--- config.mk ---
export PLATFORM = asap7
export DESIGN_NAME = axil_aes_regbank
export DESIGN_NICKNAME = d
export VERILOG_FILES = /design/src/rtl/axil_regbank_pkg.sv /design/src/rtl/axil_wr_collect.sv /design/src/rtl/axil_aes_regbank.sv
export SDC_FILE = /design/constraint.sdc
export NUM_CORES = 1
export LEC_CHECK = 0
export BUFFER_PORTS_ARGS = -buffer_cell BUFx2_ASAP7_75t_R
export CAP_MARGIN = 25
export CORE_ASPECT_RATIO = 1.75
export CORE_UTILIZATION = 51
export CORNER = TC
export DETAILED_ROUTE_END_ITERATION = 8
export PLACE_DENSITY = 0.79
export RECOVER_POWER = 25
export SLEW_MARGIN = 20
export SYNTH_ARGS = -nofsm -noshare
export SYNTH_HDL_FRONTEND = slang
export SYNTH_SLANG_ARGS = --single-unit
export TNS_END_PERCENT = 30
--- constraint.sdc ---
# times in ps, capacitances in fF
create_clock -name clk -period 320 [get_ports clk]
set_clock_uncertainty 5 [all_clocks]
set_input_delay 64 -clock clk [delete_from_list [all_inputs] [get_ports clk]]
set_output_delay 64 -clock clk [all_outputs]
set_load 5 [all_outputs]
--- src/rtl/axil_regbank_pkg.sv ---
// Shared response codes, STATUS bit positions and the byte-merge helper for the
// AXI4-Lite register bank. STATUS exists only when AXIL_REGBANK_IRQ_EN is defined.
package axil_regbank_pkg;

    localparam logic [1:0] RESP_OKAY   = 2'b00;
    localparam logic [1:0] RESP_SLVERR = 2'b10;

    localparam int STATUS_DONE_BIT  = 0;
    localparam int STATUS_IRQEN_BIT = 1;

    function automatic logic [31:0] apply_wstrb(input logic [31:0] old_val,
                                                input logic [31:0] new_val,
                                                input logic [3:0]  strb);
        logic [31:0] merged;
        for (int b = 0; b < 4; b++) begin
            merged[8*b +: 8] = strb[b] ? new_val[8*b +: 8] : old_val[8*b +: 8];
        end
        return merged;
    endfunction

endpackage

--- src/rtl/axil_wr_collect.sv ---
// Pairs independently arriving AW and W beats into a single-cycle write strobe
// and owns the B channel. Build option AXIL_REGBANK_IRQ_EN does not affect this file.
module axil_wr_collect
    import axil_regbank_pkg::*;
#(
    parameter int ADDR_W = 8
) (
    input  logic              clk,
    input  logic              aresetn,
    input  logic [ADDR_W-1:0] s_axi_awaddr,
    input  logic              s_axi_awvalid,
    output logic              s_axi_awready,
    input  logic [31:0]       s_axi_wdata,
    input  logic [3:0]        s_axi_wstrb,
    input  logic              s_axi_wvalid,
    output logic              s_axi_wready,
    output logic [1:0]        s_axi_bresp,
    output logic              s_axi_bvalid,
    input  logic              s_axi_bready,
    output logic              wr_en_o,
    output logic [ADDR_W-1:0] wr_addr_o,
    output logic [31:0]       wr_data_o,
    output logic [3:0]        wr_strb_o,
    input  logic              wr_err_i
);

    logic              aw_lat_q, aw_lat_d;
    logic              w_lat_q, w_lat_d;
    logic              bvalid_q, bvalid_d;
    logic [1:0]        bresp_q, bresp_d;
    logic [ADDR_W-1:0] aw_addr_q, aw_addr_d;
    logic [31:0]       w_data_q, w_data_d;
    logic [3:0]        w_strb_q, w_strb_d;
    logic              aw_hs, w_hs;

    // A beat arriving this cycle bypasses its latch so a same-cycle pair executes directly.
    always_comb begin
        s_axi_awready = aresetn & ~aw_lat_q & ~bvalid_q;
        s_axi_wready  = aresetn & ~w_lat_q & ~bvalid_q;
        aw_hs         = s_axi_awvalid & s_axi_awready;
        w_hs          = s_axi_wvalid & s_axi_wready;
        wr_en_o       = (aw_lat_q | aw_hs) & (w_lat_q | w_hs);
        wr_addr_o     = aw_lat_q ? aw_addr_q : s_axi_awaddr;
        wr_data_o     = w_lat_q ? w_data_q : s_axi_wdata;
        wr_strb_o     = w_lat_q ? w_strb_q : s_axi_wstrb;
    end

    always_comb begin
        aw_lat_d  = aw_lat_q;
        w_lat_d   = w_lat_q;
        bvalid_d  = bvalid_q;
        bresp_d   = bresp_q;
        aw_addr_d = aw_addr_q;
        w_data_d  = w_data_q;
        w_strb_d  = w_strb_q;
        if (aw_hs) begin
            aw_lat_d  = 1'b1;
            aw_addr_d = s_axi_awaddr;
        end
        if (w_hs) begin
            w_lat_d  = 1'b1;
            w_data_d = s_axi_wdata;
            w_strb_d = s_axi_wstrb;
        end
        if (bvalid_q && s_axi_bready) begin
            bvalid_d = 1'b0;
            bresp_d  = RESP_OKAY;
        end
        if (wr_en_o) begin
            aw_lat_d = 1'b0;
            w_lat_d  = 1'b0;
            bvalid_d = 1'b1;
            bresp_d  = wr_err_i ? RESP_SLVERR : RESP_OKAY;
        end
    end

    always_ff @(posedge clk or negedge aresetn) begin
        if (!aresetn) begin
            aw_lat_q <= 1'b0;
            w_lat_q  <= 1'b0;
            bvalid_q <= 1'b0;
            bresp_q  <= RESP_OKAY;
        end else begin
            aw_lat_q <= aw_lat_d;
            w_lat_q  <= w_lat_d;
            bvalid_q <= bvalid_d;
            bresp_q  <= bresp_d;
        end
    end

    always_ff @(posedge clk) begin
        aw_addr_q <= aw_addr_d;
        w_data_q  <= w_data_d;
        w_strb_q  <= w_strb_d;
    end

    assign s_axi_bvalid = bvalid_q;
    assign s_axi_bresp  = bresp_q;

endmodule

--- src/rtl/axil_aes_regbank.sv ---
// AXI4-Lite register bank for the AES core: NUM_RW RW words, NUM_RO RO words and,
// with AXIL_REGBANK_IRQ_EN defined, a STATUS word with sticky done and irq enable.
module axil_aes_regbank
    import axil_regbank_pkg::*;
#(
    parameter int NUM_RW  = 13,
    parameter int NUM_RO  = 4,
    parameter int ADDR_W  = 8,
    parameter int CLR_REG = 0,
    parameter int CLR_BIT = 3
) (
    input  logic                                      clk,
    input  logic                                      aresetn,
    input  logic [ADDR_W-1:0]                         s_axi_awaddr,
    input  logic                                      s_axi_awvalid,
    output logic                                      s_axi_awready,
    input  logic [31:0]                               s_axi_wdata,
    input  logic [3:0]                                s_axi_wstrb,
    input  logic                                      s_axi_wvalid,
    output logic                                      s_axi_wready,
    output logic [1:0]                                s_axi_bresp,
    output logic                                      s_axi_bvalid,
    input  logic                                      s_axi_bready,
    input  logic [ADDR_W-1:0]                         s_axi_araddr,
    input  logic                                      s_axi_arvalid,
    output logic                                      s_axi_arready,
    output logic [31:0]                               s_axi_rdata,
    output logic [1:0]                                s_axi_rresp,
    output logic                                      s_axi_rvalid,
    input  logic                                      s_axi_rready,
    output logic [32*NUM_RW-1:0]                      rw_regs_o,
    input  logic [(NUM_RO > 0 ? 32*NUM_RO : 32)-1:0]  ro_regs_i,
    input  logic                                      done_i,
    output logic                                      irq_o
);

    localparam int STATUS_IDX = NUM_RW + NUM_RO;
`ifdef AXIL_REGBANK_IRQ_EN
    localparam bit STATUS_MAPPED = 1'b1;
`else
    localparam bit STATUS_MAPPED = 1'b0;
`endif

    logic              wr_en;
    logic [ADDR_W-1:0] wr_addr;
    logic [31:0]       wr_data;
    logic [3:0]        wr_strb;
    logic              wr_err;
    logic [31:0]       wr_idx, rd_idx;
    logic [31:0]       rw_q [NUM_RW];
    logic [31:0]       rw_d [NUM_RW];
    logic              done_q, done_rise;
    logic              done_sticky, irq_en;
    logic [31:0]       status_word;
    logic [31:0]       rd_word;
    logic              rd_err;
    logic              ar_hs;
    logic              rvalid_q, rvalid_d;
    logic [31:0]       rdata_q, rdata_d;
    logic [1:0]        rresp_q, rresp_d;
    logic              unused_addr_bits;

    axil_wr_collect #(.ADDR_W(ADDR_W)) u_wr_collect (
        .clk          (clk),
        .aresetn      (aresetn),
        .s_axi_awaddr (s_axi_awaddr),
        .s_axi_awvalid(s_axi_awvalid),
        .s_axi_awready(s_axi_awready),
        .s_axi_wdata  (s_axi_wdata),
        .s_axi_wstrb  (s_axi_wstrb),
        .s_axi_wvalid (s_axi_wvalid),
        .s_axi_wready (s_axi_wready),
        .s_axi_bresp  (s_axi_bresp),
        .s_axi_bvalid (s_axi_bvalid),
        .s_axi_bready (s_axi_bready),
        .wr_en_o      (wr_en),
        .wr_addr_o    (wr_addr),
        .wr_data_o    (wr_data),
        .wr_strb_o    (wr_strb),
        .wr_err_i     (wr_err)
    );

    assign unused_addr_bits = ^{wr_addr[1:0], s_axi_araddr[1:0]};
    assign wr_idx           = 32'(wr_addr[ADDR_W-1:2]);
    assign rd_idx           = 32'(s_axi_araddr[ADDR_W-1:2]);
    assign wr_err           = (wr_idx >= 32'(NUM_RW)) &&
                              !(STATUS_MAPPED && wr_idx == 32'(STATUS_IDX));
    assign done_rise        = done_i & ~done_q;

    // The auto-clear is applied after the write merge so it overrides that one bit.
    always_comb begin
        for (int i = 0; i < NUM_RW; i++) begin
            rw_d[i] = rw_q[i];
            if (wr_en && wr_idx == 32'(i)) begin
                rw_d[i] = apply_wstrb(rw_q[i], wr_data, wr_strb);
            end
        end
        if (done_rise) begin
            rw_d[CLR_REG][CLR_BIT] = 1'b0;
        end
    end

    always_ff @(posedge clk or negedge aresetn) begin
        if (!aresetn) begin
            for (int i = 0; i < NUM_RW; i++) rw_q[i] <= '0;
            done_q <= 1'b0;
        end else begin
            for (int i = 0; i < NUM_RW; i++) rw_q[i] <= rw_d[i];
            done_q <= done_i;
        end
    end

    always_comb begin
        for (int i = 0; i < NUM_RW; i++) begin
            rw_regs_o[32*i +: 32] = rw_q[i];
        end
    end

`ifdef AXIL_REGBANK_IRQ_EN
    logic sticky_q, sticky_d;
    logic irq_en_q, irq_en_d;
    logic irq_q, irq_d;

    // A done edge in the same cycle as a W1C keeps the sticky bit set.
    always_comb begin
        sticky_d = sticky_q;
        irq_en_d = irq_en_q;
        if (wr_en && wr_idx == 32'(STATUS_IDX) && wr_strb[0]) begin
            irq_en_d = wr_data[STATUS_IRQEN_BIT];
            if (wr_data[STATUS_DONE_BIT]) sticky_d = 1'b0;
        end
        if (done_rise) sticky_d = 1'b1;
        irq_d = sticky_q & irq_en_q;
    end

    always_ff @(posedge clk or negedge aresetn) begin
        if (!aresetn) begin
            sticky_q <= 1'b0;
            irq_en_q <= 1'b0;
            irq_q    <= 1'b0;
        end else begin
            sticky_q <= sticky_d;
            irq_en_q <= irq_en_d;
            irq_q    <= irq_d;
        end
    end

    assign done_sticky = sticky_q;
    assign irq_en      = irq_en_q;
    assign irq_o       = irq_q;
`else
    assign done_sticky = 1'b0;
    assign irq_en      = 1'b0;
    assign irq_o       = 1'b0;
`endif

    always_comb begin
        status_word                   = '0;
        status_word[STATUS_DONE_BIT]  = done_sticky;
        status_word[STATUS_IRQEN_BIT] = irq_en;
    end

    // Read data comes from current register state, so a same-cycle write is not visible.
    always_comb begin
        rd_word = '0;
        rd_err  = 1'b1;
        for (int i = 0; i < NUM_RW; i++) begin
            if (rd_idx == 32'(i)) begin
                rd_word = rw_q[i];
                rd_err  = 1'b0;
            end
        end
        for (int j = 0; j < NUM_RO; j++) begin
            if (rd_idx == 32'(NUM_RW + j)) begin
                rd_word = ro_regs_i[32*j +: 32];
                rd_err  = 1'b0;
            end
        end
        if (STATUS_MAPPED && rd_idx == 32'(STATUS_IDX)) begin
            rd_word = status_word;
            rd_err  = 1'b0;
        end
    end

    always_comb begin
        s_axi_arready = aresetn & ~rvalid_q;
        ar_hs         = s_axi_arvalid & s_axi_arready;
        rvalid_d      = rvalid_q;
        rdata_d       = rdata_q;
        rresp_d       = rresp_q;
        if (rvalid_q && s_axi_rready) rvalid_d = 1'b0;
        if (ar_hs) begin
            rvalid_d = 1'b1;
            rdata_d  = rd_word;
            rresp_d  = rd_err ? RESP_SLVERR : RESP_OKAY;
        end
    end

    always_ff @(posedge clk or negedge aresetn) begin
        if (!aresetn) begin
            rvalid_q <= 1'b0;
            rdata_q  <= '0;
            rresp_q  <= RESP_OKAY;
        end else begin
            rvalid_q <= rvalid_d;
            rdata_q  <= rdata_d;
            rresp_q  <= rresp_d;
        end
    end

    assign s_axi_rvalid = rvalid_q;
    assign s_axi_rdata  = rdata_q;
    assign s_axi_rresp  = rresp_q;

endmodule

==> results of run 1 <==
## area by class of cell
cell class | count | area share, %
Clock buffer | 34 | 1.861
Sequential cell | 497 | 36.56
Tie cell | 458 | 3.965
Clock inverter | 10 | 0.2828
Timing Repair Buffer | 1032 | 17.49
Inverter | 479 | 4.170
Multi-Input combinational cell | 1602 | 34.12
Tap cell | 270 | 1.558
## cell usage in the layout (no fill, tap or decap), types with 8 or more instances in the layout
cell type | synthesis | final
NOR2x1 | 77 | 77
OA21x2 | 420 | 420
OA222x2 | 19 | 19
BUFx2 | 131 | 745
BUFx16f | 0 | 23
BUFx10 | 0 | 8
AND3x1 | 31 | 21
AOI221x1 | 10 | 10
OR3x1 | 32 | 32
BUFx6f | 26 | 121
OAI22x1 | 14 | 14
OA22x2 | 96 | 96
AO222x2 | 19 | 19
DFFASRHQNx1 | 455 | 455
OA211x2 | 38 | 40
AOI21x1 | 50 | 50
TIEHIx1 | 1 | 455
AO32x1 | 32 | 32
AND3x4 | 0 | 8
AND2x2 | 61 | 58
NAND2x2 | 0 | 75
OR2x2 | 38 | 37
AND4x1 | 18 | 16
INVx1 | 478 | 476
OR4x1 | 42 | 42
AO21x1 | 66 | 64
AOI22x1 | 22 | 22
DFFHQNx1 | 42 | 42
BUFx3 | 37 | 154
OAI21x1 | 45 | 45
NAND2x1 | 423 | 349
AO221x1 | 32 | 32
## worst max path at each step
stage | cells past startpoint | end
2_1_floorplan | 9 | rw_regs_o[294]
3_3_place_gp | 9 | s_axi_rdata[9]
3_5_place_dp | 9 | s_axi_rdata[21]
4_1_cts | 9 | rw_regs_o[368]
5_1_grt | 9 | rw_regs_o[251]
6_report | 9 | rw_regs_o[248]
## sequential cells by signal, summed over array words and instances (netlist names)
register	cells
u_wr_collect.w_strb_q	4
s_axi_rresp	1
s_axi_rvalid	1
u_wr_collect.aw_addr_q	6
u_wr_collect.w_data_q	32
u_wr_collect.w_lat_q	1
u_wr_collect.aw_lat_q	1
s_axi_rdata	32
done_q	1
u_wr_collect.s_axi_bresp	1
rw_regs_o	416
u_wr_collect.s_axi_bvalid	1
## critical path, stage by stage (launching register included)
cell         delay [ps]
DFFASRHQNx1          61
BUFx6f               24
AND4x2               40
BUFx6f               20
OA22x2               37
NAND2x2              21
OR4x1                45
BUFx6f               28
NAND2x1              17
OA21x2               23
## report_power, final
| part | internal, mW | leakage, nW | switching [mW] |
|---|---|---|---|
| Clock | 0.640 | 16.0 | 0.670 |
| Sequential | 2.32 | 94.0 | 0.439 |
| Combinational | 1.23 | 388 | 1.94 |
| Total | 4.19 | 498 | 3.05 |
## metal layers
layer / share of wire [%] / GRT usage (%)
M6: 0 / 0
M3: 51 / 37.60
M5: 4.6 / 4.939
M4: 16 / 5.181
M2: 29 / 37.31
M7: 0 / 0
## through the flow
step           area (um^2)  worst slack [ps]  hold WS (ps)
2_1_floorplan        418.2            -21.84         37.84
3_3_place_gp         477.8            -51.30         51.98
3_5_place_dp         477.8            -50.11         52.53
4_1_cts              500.4            -25.76       0.02789
5_1_grt              505.3            -36.53        0.8284
6_report             505.3            -36.54         4.544
## cell families (layout without fill, tap and decap cells)
family | after synthesis | in the layout
buffers and inverters | 688 | 1555
flip-flops | 497 | 497
other | 2 | 458
AO/OA/AOI/OAI | 866 | 868
AND/OR/NAND/NOR | 733 | 734
## what timing repair did
| action | 4_1_cts | 5_1_grt |
|---|---|---|
| hold buffers | 99 | 3 |
| endpoints found under the hold margin | 70 | 3 |
| gates cloned | 10 | 7 |
| gates resized for setup | 49 | 61 |
| setup buffers | 15 | 14 |
| pin swaps | 17 | 18 |
| endpoints found under the setup margin | 410 | 418 |
==> reports/qor_table.md, run 1 <==
| Group | Item | Value |
|:---|:---|:---|
| run status | Status | complete, but fails checks |
| run status | Violated checks | max-capacitance violations, max-slew violations, negative setup slack |
| placement | Placed Cells | 4190 |
| grt | Overall global routing resource usage | 17.40% |
| synth | Yosys warning total | 1 |
| setup path | Worst R2R Setup Slack | -37 ps |
| synth | Xor/xnor share of the synthesized area | 0% |
| die | Count of standard-cell rows | 135 |
| layout | Proportion of layout cells with a drive suffix above 1 | 45.33% |
| route | Iteration-0 DRC count of the detailed router | 819 |
| setup path | Critical register-to-register path startpoint | u_wr_collect.aw_lat_q |
| timing | Least setup slack across all paths after layout | -36.54 ps |
| clocking | Number of buffers inserted during clock tree synthesis | 24 |
| die | I/O pin count | 646 |
| power and ir drop | Final Power | 7.241 mW |
| layout | Filler cell count in the final layout | 4041 |
| placement | Port Buffer Count | 638 |
| synth | Top cells by area in the synthesized netlist | DFFASRHQNx1 (44%), OA21x2 (11%), NAND2x1 (9.5%), INVx1 (5.3%), OA22x2 (3.6%) |
| hold path | Worst Hold Path Cells | 3 |
| layout | Area taken by flip-flops and latches | 184.7 um^2 |
| grt | Maximum number of pins on one net before global-route repair | 153 |
| timing | Setup repair after global routing missed its margin | true |
| clocking | H-tree depth | 1 |
| layout | Nets@finish | 4282 |
| clocking | Maximum count of clock buffers along a single path | 3 |
| synth | Post-synthesis sequential area ratio | 47.18% |
| clocking | Total clock sinks | 497 |
| setup path | Critical R2R Capture | rw_regs_o[248] |
| timing | Min cycle time layout | 356.5 ps |
| route | Routed length on M3 | 6805 um |
| layout | Number of antenna repair diodes | 0 |
| power and ir drop | Power per unit of standard cell area | 14330 nW/um^2 |
| synth | Share of Yosys cell area claimed by the top area cell type | 44.05% |
| layout | Area added between synthesis and finish | 29.04% |
| setup path | Critical Path Source | u_wr_collect.aw_lat_q |
| route | Routed WL | 13400 um |
| synth | Post-synth top cells | INVx1 (478), DFFASRHQNx1 (455), NAND2x1 (423) |
| power and ir drop | Leakage power summed over all cells | 498.1 nW |
| grt | First-pass GRT wire length | 18670 um |
| die | Placeable core region | 761.7 um^2 |
| layout | Layout Cells excl Fill | 4382 |
| grt | Leftover overflow at the end of global routing | 0 |
| setup path | Startpoint type of the worst setup path | register |
| setup path | Reg2reg path depth | 9 |
| die | Height of the die | 38.65 um |
| synth | Post-synthesis instance total | 2786 |
| route | Via total after detailed routing | 33.61k |
| flow run | Max cap viols | 1 |
| route | Routed wire per std cell | 3.058 um |
| timing | Final Hold Fails | 0 |
| die | Die width | 22.95 um |
| hold path | End point of the most critical hold path | u_wr_collect.w_strb_q[3] |
| timing | Transition time at the pin with the least slew margin | 417.7 ps |
| route | Routed vias/inst | 7.670 |
| timing | Setup tns final | -9016 ps |
| synth | Area of the mapped netlist | 391.5 um^2 |
| hold path | HP Start | s_axi_wstrb[3] |
| timing | Max-slew violations | 200 |
| synth | Post-synthesis compound-gate area fraction | 25.79% |
| setup path | Data required time at the worst endpoint | 392 ps |
| layout | Final core area utilization | 66.33% |
| setup path | Kind of critical path | reg2reg |
| power and ir drop | Peak VDD IR | 6878 uV |
| synth | Number of storage elements in the synthesis netlist | 497 |
| timing | Max-slew headroom | -30.53% |
| synth | Async set-reset flop share out of synthesis | 91.55% |
| clocking | Skew-Pair Late Insertion Delay | 102 ps |
| synth | Most used standard cell by instance count after synthesis | INVx1 |
| clocking | Clk pin slew, worst setup/hold paths | 24 ps |
| synth | Mean cell area of the mapped netlist | 0.1405 um^2 |
| die | Floorplan die area | 886.9 um^2 |
| synth | Synthesized-area fraction occupied by and/or/nand/nor cells | 16.70% |
| timing | Final setup fails | 416 |
| grt | Vias in the first global route | 29.04k |
| route | ANT nets after route | 0 |
| synth | Cell type contributing the most total cell area after synthesis | DFFASRHQNx1 |
| route | M4 routed WL | 2113 um |
| setup path | Maximum fanout count along the critical path | 16 |
| setup path | Endpoint type of the worst setup path | register |
| route | DR pass1 iterations | 5 |
| synth | Post-synthesis cell type count | 40 |
| hold path | Hold Crit Class | in2reg |
| synth | Adder-cell share of the synthesized area | 0% |
| route | Sum of routed wire segments on M2 | 3864 um |
| placement | Last weighted congestion value of the routability-driven placer | 0.6238 |
| layout | Area of combinational cells with multiple inputs | 172.4 um^2 |
| clocking | Clock tree from TritonCTS | done |
| die | Starting density of the core | 51.40% |
| setup path | Worst path arrival time | 428 ps |
| synth | Dominant combinational cell family by area after synthesis | compound AO/OA/AOI/OAI gates |
| timing | Highest Clock Rate | 2805 MHz |
| timing | Fraction of the cycle the final worst path needs | 111.4% |
| route | Remaining routing DRC violations | 0 |
| placement | Detailed placer's ending HPWL | 10370 um |
| clocking | Clock Root Buffer | BUFx8 |
| synth | Synth Flop Type | DFFASRHQNx1 |
(Power assumes the default switching activity.)
==> run 2, diff against run 1 <==
--- a/config.mk
+++ b/config.mk
@@ -6,7 +6,6 @@
 export NUM_CORES = 1
 export LEC_CHECK = 0
 export BUFFER_PORTS_ARGS = -buffer_cell BUFx2_ASAP7_75t_R
-export CAP_MARGIN = 25
 export CORE_ASPECT_RATIO = 1.75
 export CORE_UTILIZATION = 51
 export CORNER = TC
@@ -17,4 +16,4 @@
 export SYNTH_ARGS = -nofsm -noshare
 export SYNTH_HDL_FRONTEND = slang
 export SYNTH_SLANG_ARGS = --single-unit
-export TNS_END_PERCENT = 30
+export TNS_END_PERCENT = 1
==> run 2 against run 1 <==
  * The run ends with negative setup slack unresolved
  * Flip-flop and latch count unchanged
  * Wire length down 1.6%
  * Critical path depth unchanged
  * Sequential power about the same
  * Utilization down 1.1 points
  * Cell area fell by 1.6%
  * First-iteration DRC count is 44% higher
  * Clock power is 5% lower
  * Final cell count shrank 0.62%
  * Die area unchanged
  * Hold slack got worse by 0.24 ps
==> reports/qor_table.md, run 2 (synthesis gave the netlist of run 1 again) <==
| Group | Item | Value |
|:---|:---|:---|
| timing | Least setup slack across all paths after layout | -34.36 ps |
| setup path | Critical R2R Capture | rw_regs_o[59] |
| power and ir drop | Share of power burned in combinational logic | 43.6% |
| placement | Detailed placer's ending HPWL | 10430 um |
| clocking | Skew-Pair Late Insertion Delay | 103 ps |
| flow run | Max cap viols | 0 |
| route | Sum of routed wire segments on M2 | 3921 um |
| die | I/O pin count | 646 |
| setup path | Dominant cell type by count on the critical path | BUFx3 |
| clocking | Clock Root Buffer | BUFx8 |
| layout | Layout Cells excl Fill | 4355 |
| layout | Top library cells by usage in the layout, fill and taps aside | BUFx2 (739), INVx1 (478), DFFASRHQNx1 (455), TIEHIx1 (455), OA21x2 (420) |
| route | Remaining routing DRC violations | 0 |
| setup path | Critical register-to-register path startpoint | u_wr_collect.aw_lat_q |
| clocking | Maximum count of clock buffers along a single path | 3 |
| power and ir drop | Leakage power summed over all cells | 480.9 nW |
| power and ir drop | Share of total power consumed by net switching | 42.69% |
| timing | Min cycle time layout | 354.4 ps |
| route | Routed WL | 13190 um |
| power and ir drop | Sw Pwr | 3.026 mW |
| timing | Max-slew headroom | 21.86% |
| setup path | Kind of critical path | reg2reg |
| placement | Placement-stage worst setup slack | -46.66 ps |
| setup path | Worst stage delay on the critical path | 65 ps |
| clocking | H-tree depth | 1 |
| layout | Proportion of layout cells with a drive suffix above 1 | 43.23% |
| grt | Overall global routing resource usage | 17.22% |
| route | ANT nets after route | 0 |
| grt | Vias in the first global route | 28.88k |
| route | Routed length on M3 | 6704 um |
| grt | First-pass GRT wire length | 18480 um |
| die | Height of the die | 38.65 um |
| grt | Maximum number of pins on one net before global-route repair | 137 |
| setup path | Reg2reg path depth | 9 |
| die | Die width | 22.95 um |
| clocking | Total clock sinks | 497 |
| power and ir drop | Relative contribution of sequential cells to total power | 39.0% |
| hold path | Hold Crit Class | in2reg |
| route | DR pass1 iterations | 4 |
| timing | Final setup fails | 457 |
| placement | Placed Cells | 4198 |
| setup path | Slowest library cell on the worst path | DFFASRHQNx1 |
| route | Iteration-0 DRC count of the detailed router | 1176 |
| run status | Violated checks | negative setup slack |
| placement | Last weighted congestion value of the routability-driven placer | 0.6288 |
| setup path | Critical Path Sink | rw_regs_o[59] |
| timing | Final Hold Fails | 0 |
| power and ir drop | Int Power | 4.062 mW |
| clocking | Clock tree from TritonCTS | done |
| grt | Leftover overflow at the end of global routing | 0 |
| die | Floorplan die area | 886.9 um^2 |
| run status | Status | complete, but fails checks |
| setup path | Critical Path Source | u_wr_collect.aw_lat_q |
| timing | Max-slew violations | 0 |
| die | Placeable core region | 761.7 um^2 |
| route | Via total after detailed routing | 33.46k |
| timing | Transition time at the pin with the least slew margin | 250.0 ps |
| timing | Setup repair after global routing missed its margin | true |
| layout | Nets@finish | 4255 |
| timing | Fraction of the cycle the final worst path needs | 110.7% |
| setup path | Worst R2R Setup Slack | -34 ps |
| clocking | Number of buffers inserted during clock tree synthesis | 24 |
| power and ir drop | Peak VDD IR | 7077 uV |
| route | Routed vias/inst | 7.682 |
| setup path | Data required time at the worst endpoint | 395 ps |
| setup path | Endpoint type of the worst setup path | register |
| die | Count of standard-cell rows | 135 |
| layout | Max FFs per register | 416 |
| power and ir drop | Portion of total power attributed to the clock network | 17.4% |
| timing | Highest Clock Rate | 2822 MHz |
| layout | Number of antenna repair diodes | 0 |
| timing | Setup tns final | -8602 ps |
| clocking | Clk pin slew, worst setup/hold paths | 20 ps |
| layout | Area added between synthesis and finish | 26.95% |
| setup path | Chain of cells forming the critical path | BUFx3 -> AND4x2 -> OAI22x1 -> AO21x1 -> BUFx3 -> OR4x1 -> BUFx6f -> NAND2x1 -> OA21x2 |
| route | Routed wire per std cell | 3.028 um |
| layout | Most common cell after layout, fill and taps aside | BUFx2 |
| setup path | Worst path arrival time | 429 ps |
| die | Starting density of the core | 51.40% |
| setup path | Startpoint type of the worst setup path | register |
| route | M4 routed WL | 1927 um |
| power and ir drop | Power per unit of standard cell area | 14260 nW/um^2 |
| setup path | Maximum fanout count along the critical path | 16 |
| placement | Port Buffer Count | 638 |
| layout | Final core area utilization | 65.25% |
==> run 2: metrics by stage <==
step           cell area (um^2)  hold WS (ps)  total power [mW]
2_1_floorplan             411.9         37.84             4.848
3_3_place_gp              475.6         51.68             5.784
3_5_place_dp              475.6         52.57             5.810
4_1_cts                   495.7       0.07416             7.043
5_1_grt                   497.1        0.4981             7.243
6_report                  497.1         4.307             7.088
==> run 2: cell type report <==
class,instances,area [um^2]
Timing Repair Buffer,1008,85.00
Clock inverter,16,2.581
Inverter,479,21.00
Tap cell,270,7.873
Tie cell,458,20.03
Multi-Input combinational cell,1599,167.8
Clock buffer,28,8.004
Fill cell,4009,264.7
Sequential cell,497,184.7
==> run 2: layer usage <==
metal / part of all wire [%] / up-vias / track usage [%]
M7: 0 / - / 0
M6: 0.030 / 0 / 0
M5: 4.8 / 10 / 4.863
M4: 15 / 419 / 4.659
M3: 51 / 3418 / 37.28
M2: 30 / 18310 / 37.33
M1: - / 11300 / -
==> run 2: how the worst min path moves through the flow <==
stage,depth (start not counted),startpoint,slack (ps),to
2_1_floorplan,0,aresetn,38,done_q
3_3_place_gp,1,s_axi_rdata[22],52,s_axi_rdata[22]
3_5_place_dp,1,s_axi_rdata[24],53,s_axi_rdata[24]
4_1_cts,3,s_axi_wdata[30],0.07,u_wr_collect.w_data_q[30]
5_1_grt,4,ro_regs_i[92],0.5,s_axi_rdata[28]
6_report,3,s_axi_wdata[30],4,u_wr_collect.w_data_q[30]
==> run 2: power groups by stage <==
stage	clock [mW]	combinational (mW)	sequential [mW]
final	1.24	3.09	2.77
after CTS	1.22	3.07	2.75
after detailed placement	0	3.01	2.80
after global routing	1.28	3.19	2.78
after floorplan	0	2.15	2.70
after global placement	0	2.99	2.80
==> run 2: what timing repair did <==
| action | CTS | global route |
|---|---|---|
| hold buffers | 95 | 1 |
| setup endpoints to repair | 415 | 418 |
| resized for setup | 35 | 12 |
| gates cloned | 5 | 0 |
| hold endpoints to repair | 62 | 1 |
| setup buffers | 10 | 1 |
| pin swaps | 18 | 20 |
==> run 2: critical path: cells and delay by family, from the launching register on <==
family          cells  cell delay [ps]
flops               1               65
simple gates        3               98
buf+inv             3               76
compound gates      3               76
==> run 3, diff against run 2 <==
--- a/config.mk
+++ b/config.mk
@@ -7,10 +7,11 @@
 export LEC_CHECK = 0
 export BUFFER_PORTS_ARGS = -buffer_cell BUFx2_ASAP7_75t_R
 export CORE_ASPECT_RATIO = 1.75
-export CORE_UTILIZATION = 51
+export CORE_UTILIZATION = 62
 export CORNER = TC
+export CTS_BUF_LIST = BUFx2_ASAP7_75t_R BUFx4_ASAP7_75t_R BUFx8_ASAP7_75t_R
 export DETAILED_ROUTE_END_ITERATION = 8
-export PLACE_DENSITY = 0.79
+export PLACE_DENSITY = 0.9
 export RECOVER_POWER = 25
 export SLEW_MARGIN = 20
 export SYNTH_ARGS = -nofsm -noshare
==> constraint.sdc (replaced) <==
# times in ps, capacitances in fF
create_clock -name clk -period 430 [get_ports clk]
set_clock_uncertainty 5 [all_clocks]
set_input_delay 86 -clock clk [delete_from_list [all_inputs] [get_ports clk]]
set_output_delay 86 -clock clk [all_outputs]
set_load 5 [all_outputs]
==> run 3 against run 2 <==
  * The flow finishes with violations (max-slew violations)
  * Sequential power is 26% lower
  * Critical path depth decreased by 3
  * Clock power down 15%
  * Worst setup slack improved by 44 ps
  * Power decreased by 26%
  * Utilization rose by 10 points
  * Non-clock buffer count fell by 255
  * Cell area is 5.5% lower
  * First-iteration DRC count fell by 10%
  * Die area fell by 17%
==> reports/qor_table.md, run 3 (synthesis gave the netlist of run 1 again) <==
| Group | Item | Value |
|:---|:---|:---|
| placement | Placement-stage worst setup slack | -5.667 ps |
| layout | Final core area utilization | 75.26% |
| power and ir drop | Power per unit of standard cell area | 11210 nW/um^2 |
| grt | Overall global routing resource usage | 19.42% |
| route | Routed wire per std cell | 2.999 um |
| route | ANT nets after route | 0 |
| timing | Least setup slack across all paths after layout | 9.710 ps |
| route | DR pass1 iterations | 4 |
| layout | Area added between synthesis and finish | 20.01% |
| layout | Most common cell after layout, fill and taps aside | BUFx2 |
| clocking | Total clock sinks | 497 |
| grt | Vias in the first global route | 28.19k |
| timing | Worst slack on hold paths | 11.87 ps |
| setup path | Slowest library cell on the worst path | OR3x1 |
| route | Routed WL | 12380 um |
| clocking | Clock tree from TritonCTS | done |
| route | Routed vias/inst | 7.840 |
| timing | Highest Clock Rate | 2379 MHz |
| setup path | Data required time at the worst endpoint | 495 ps |
| setup path | Worst stage delay on the critical path | 89 ps |
| route | Remaining routing DRC violations | 0 |
| die | Starting density of the core | 62.71% |
| layout | Proportion of layout cells with a drive suffix above 1 | 39.75% |
| grt | Maximum number of pins on one net before global-route repair | 158 |
| power and ir drop | Leakage power summed over all cells | 426.8 nW |
| die | Floorplan die area | 740.0 um^2 |
| route | Via total after detailed routing | 32.35k |
| run status | Violated checks | max-slew violations |
| die | Height of the die | 35.24 um |
| timing | Fraction of the cycle the final worst path needs | 97.74% |
| clocking | Number of buffers inserted during clock tree synthesis | 52 |
| setup path | Worst R2R Setup Slack | 10 ps |
| layout | Nets@finish | 4028 |
| grt | Leftover overflow at the end of global routing | 0 |
| clocking | Clock Root Buffer | BUFx8 |
| run status | Status | complete, but fails checks |
| placement | Port Buffer Count | 638 |
| layout | Top library cells by usage in the layout, fill and taps aside | BUFx2 (664), INVx1 (478), DFFASRHQNx1 (455), TIEHIx1 (455), NAND2x1 (423) |
| grt | First-pass GRT wire length | 17330 um |
| die | Placeable core region | 624.3 um^2 |
| die | Count of standard-cell rows | 122 |
| power and ir drop | Peak VDD IR | 5212 uV |
| setup path | Endpoint type of the worst setup path | register |
| setup path | Worst path arrival time | 486 ps |
| placement | Last weighted congestion value of the routability-driven placer | 0.6448 |
| setup path | Top Family by Delay on Critical Path | simple AND/OR/NAND/NOR gates |
| clocking | Clk pin slew, worst setup/hold paths | 17 ps |
| die | Die width | 21.00 um |
| route | Iteration-0 DRC count of the detailed router | 1058 |
| hold path | Hold Crit Class | in2reg |
| timing | Transition time at the pin with the least slew margin | 446.9 ps |
| timing | Setup repair after global routing missed its margin | false |
| setup path | Buffers plus inverters on the worst setup path | 0 |
| setup path | Startpoint type of the worst setup path | register |
| setup path | Chain of cells forming the critical path | AND4x1 -> OAI22x1 -> AO21x1 -> OR3x1 -> NAND2x1 -> OA21x2 |
| setup path | Maximum fanout count along the critical path | 16 |
| flow run | Max cap viols | 0 |
| setup path | Kind of critical path | reg2reg |
| clocking | Maximum count of clock buffers along a single path | 3 |
| placement | Detailed placer's ending HPWL | 9507 um |
| clocking | H-tree depth | 2 |
| timing | Final Hold Fails | 0 |
| clocking | Setup fix buffers added after clock tree synthesis | 0 |
| die | I/O pin count | 646 |
| clocking | Skew-Pair Late Insertion Delay | 92 ps |
| timing | Max-slew violations | 241 |
| timing | Final setup fails | 0 |
| layout | Max FFs per register | 416 |
| timing | Min cycle time layout | 420.3 ps |
| timing | Max-slew headroom | -39.65% |
| layout | Number of antenna repair diodes | 0 |
## run 3: changes by cell type in the layout (fill, tap and decap cells not counted), sizes merged
cell and change:
BUF -202, CKINVDC -5, INV +4
## run 3: through the flow
step                      cell area (um^2)  instances  TNS [ps]  power, mW
after global placement               456.3       4023         0      4.180
after detailed placement             456.3       4023    -30.17      4.208
after CTS                            470.3       4124         0      5.227
final                                469.9       4126         0      5.269
after global routing                 469.9       4126         0      5.370
after floorplan                      411.5       3242         0      3.606
## run 3: worst paths after layout
check | start | end | cells past startpoint
setup / recovery | u_wr_collect.aw_lat_q | rw_regs_o[262] | 6
hold / removal | s_axi_wdata[13] | u_wr_collect.w_data_q[13] | 2
setup reg to reg | u_wr_collect.aw_lat_q | rw_regs_o[262] | 6
hold reg to reg | s_axi_rdata[25] | s_axi_rdata[25] | 1
max in group asynchronous | aresetn | rw_regs_o[289] | 5
min in group asynchronous | aresetn | u_wr_collect.s_axi_bresp[1] | 3
## run 3: worst reg2reg max path, delay by kind of cell, from the launching register on
family	cells	stage delay, ps
flops	1	81
simple gates	3	187
compound gates	3	126
## run 3: routing by layer
layer  GRT usage, %  vias up  wire (um)
M4            7.402      472       2439
M6                0        2          4
M3            41.26     3788       6146
M2            40.96    17210       3165
M5            5.808       10        619
M7                0        -          1
M1                -    10870          -
## run 3: final cells by class
type,count,area (um^2)
Tap cell,244,7.115
Multi-Input combinational cell,1599,166.4
Clock inverter,15,0.9623
Timing Repair Buffer,753,57.05
Tie cell,458,20.03
Clock buffer,81,12.64
Fill cell,2988,154.4
Inverter,479,20.98
Sequential cell,497,184.7
## run 3: repair_timing
action                    4_1_cts  5_1_grt
hold endpoints to repair        6        0
resized for setup               0        0
hold buffers                    5        0
## run 3: power breakdown
group / leakage [nW] / internal [mW] / switching [mW] / total [mW]
Clock: 17.7 / 0.561 / 0.496 / 1.06
Combinational: 315 / 0.779 / 1.39 / 2.17
Sequential: 94.0 / 1.73 / 0.307 / 2.04
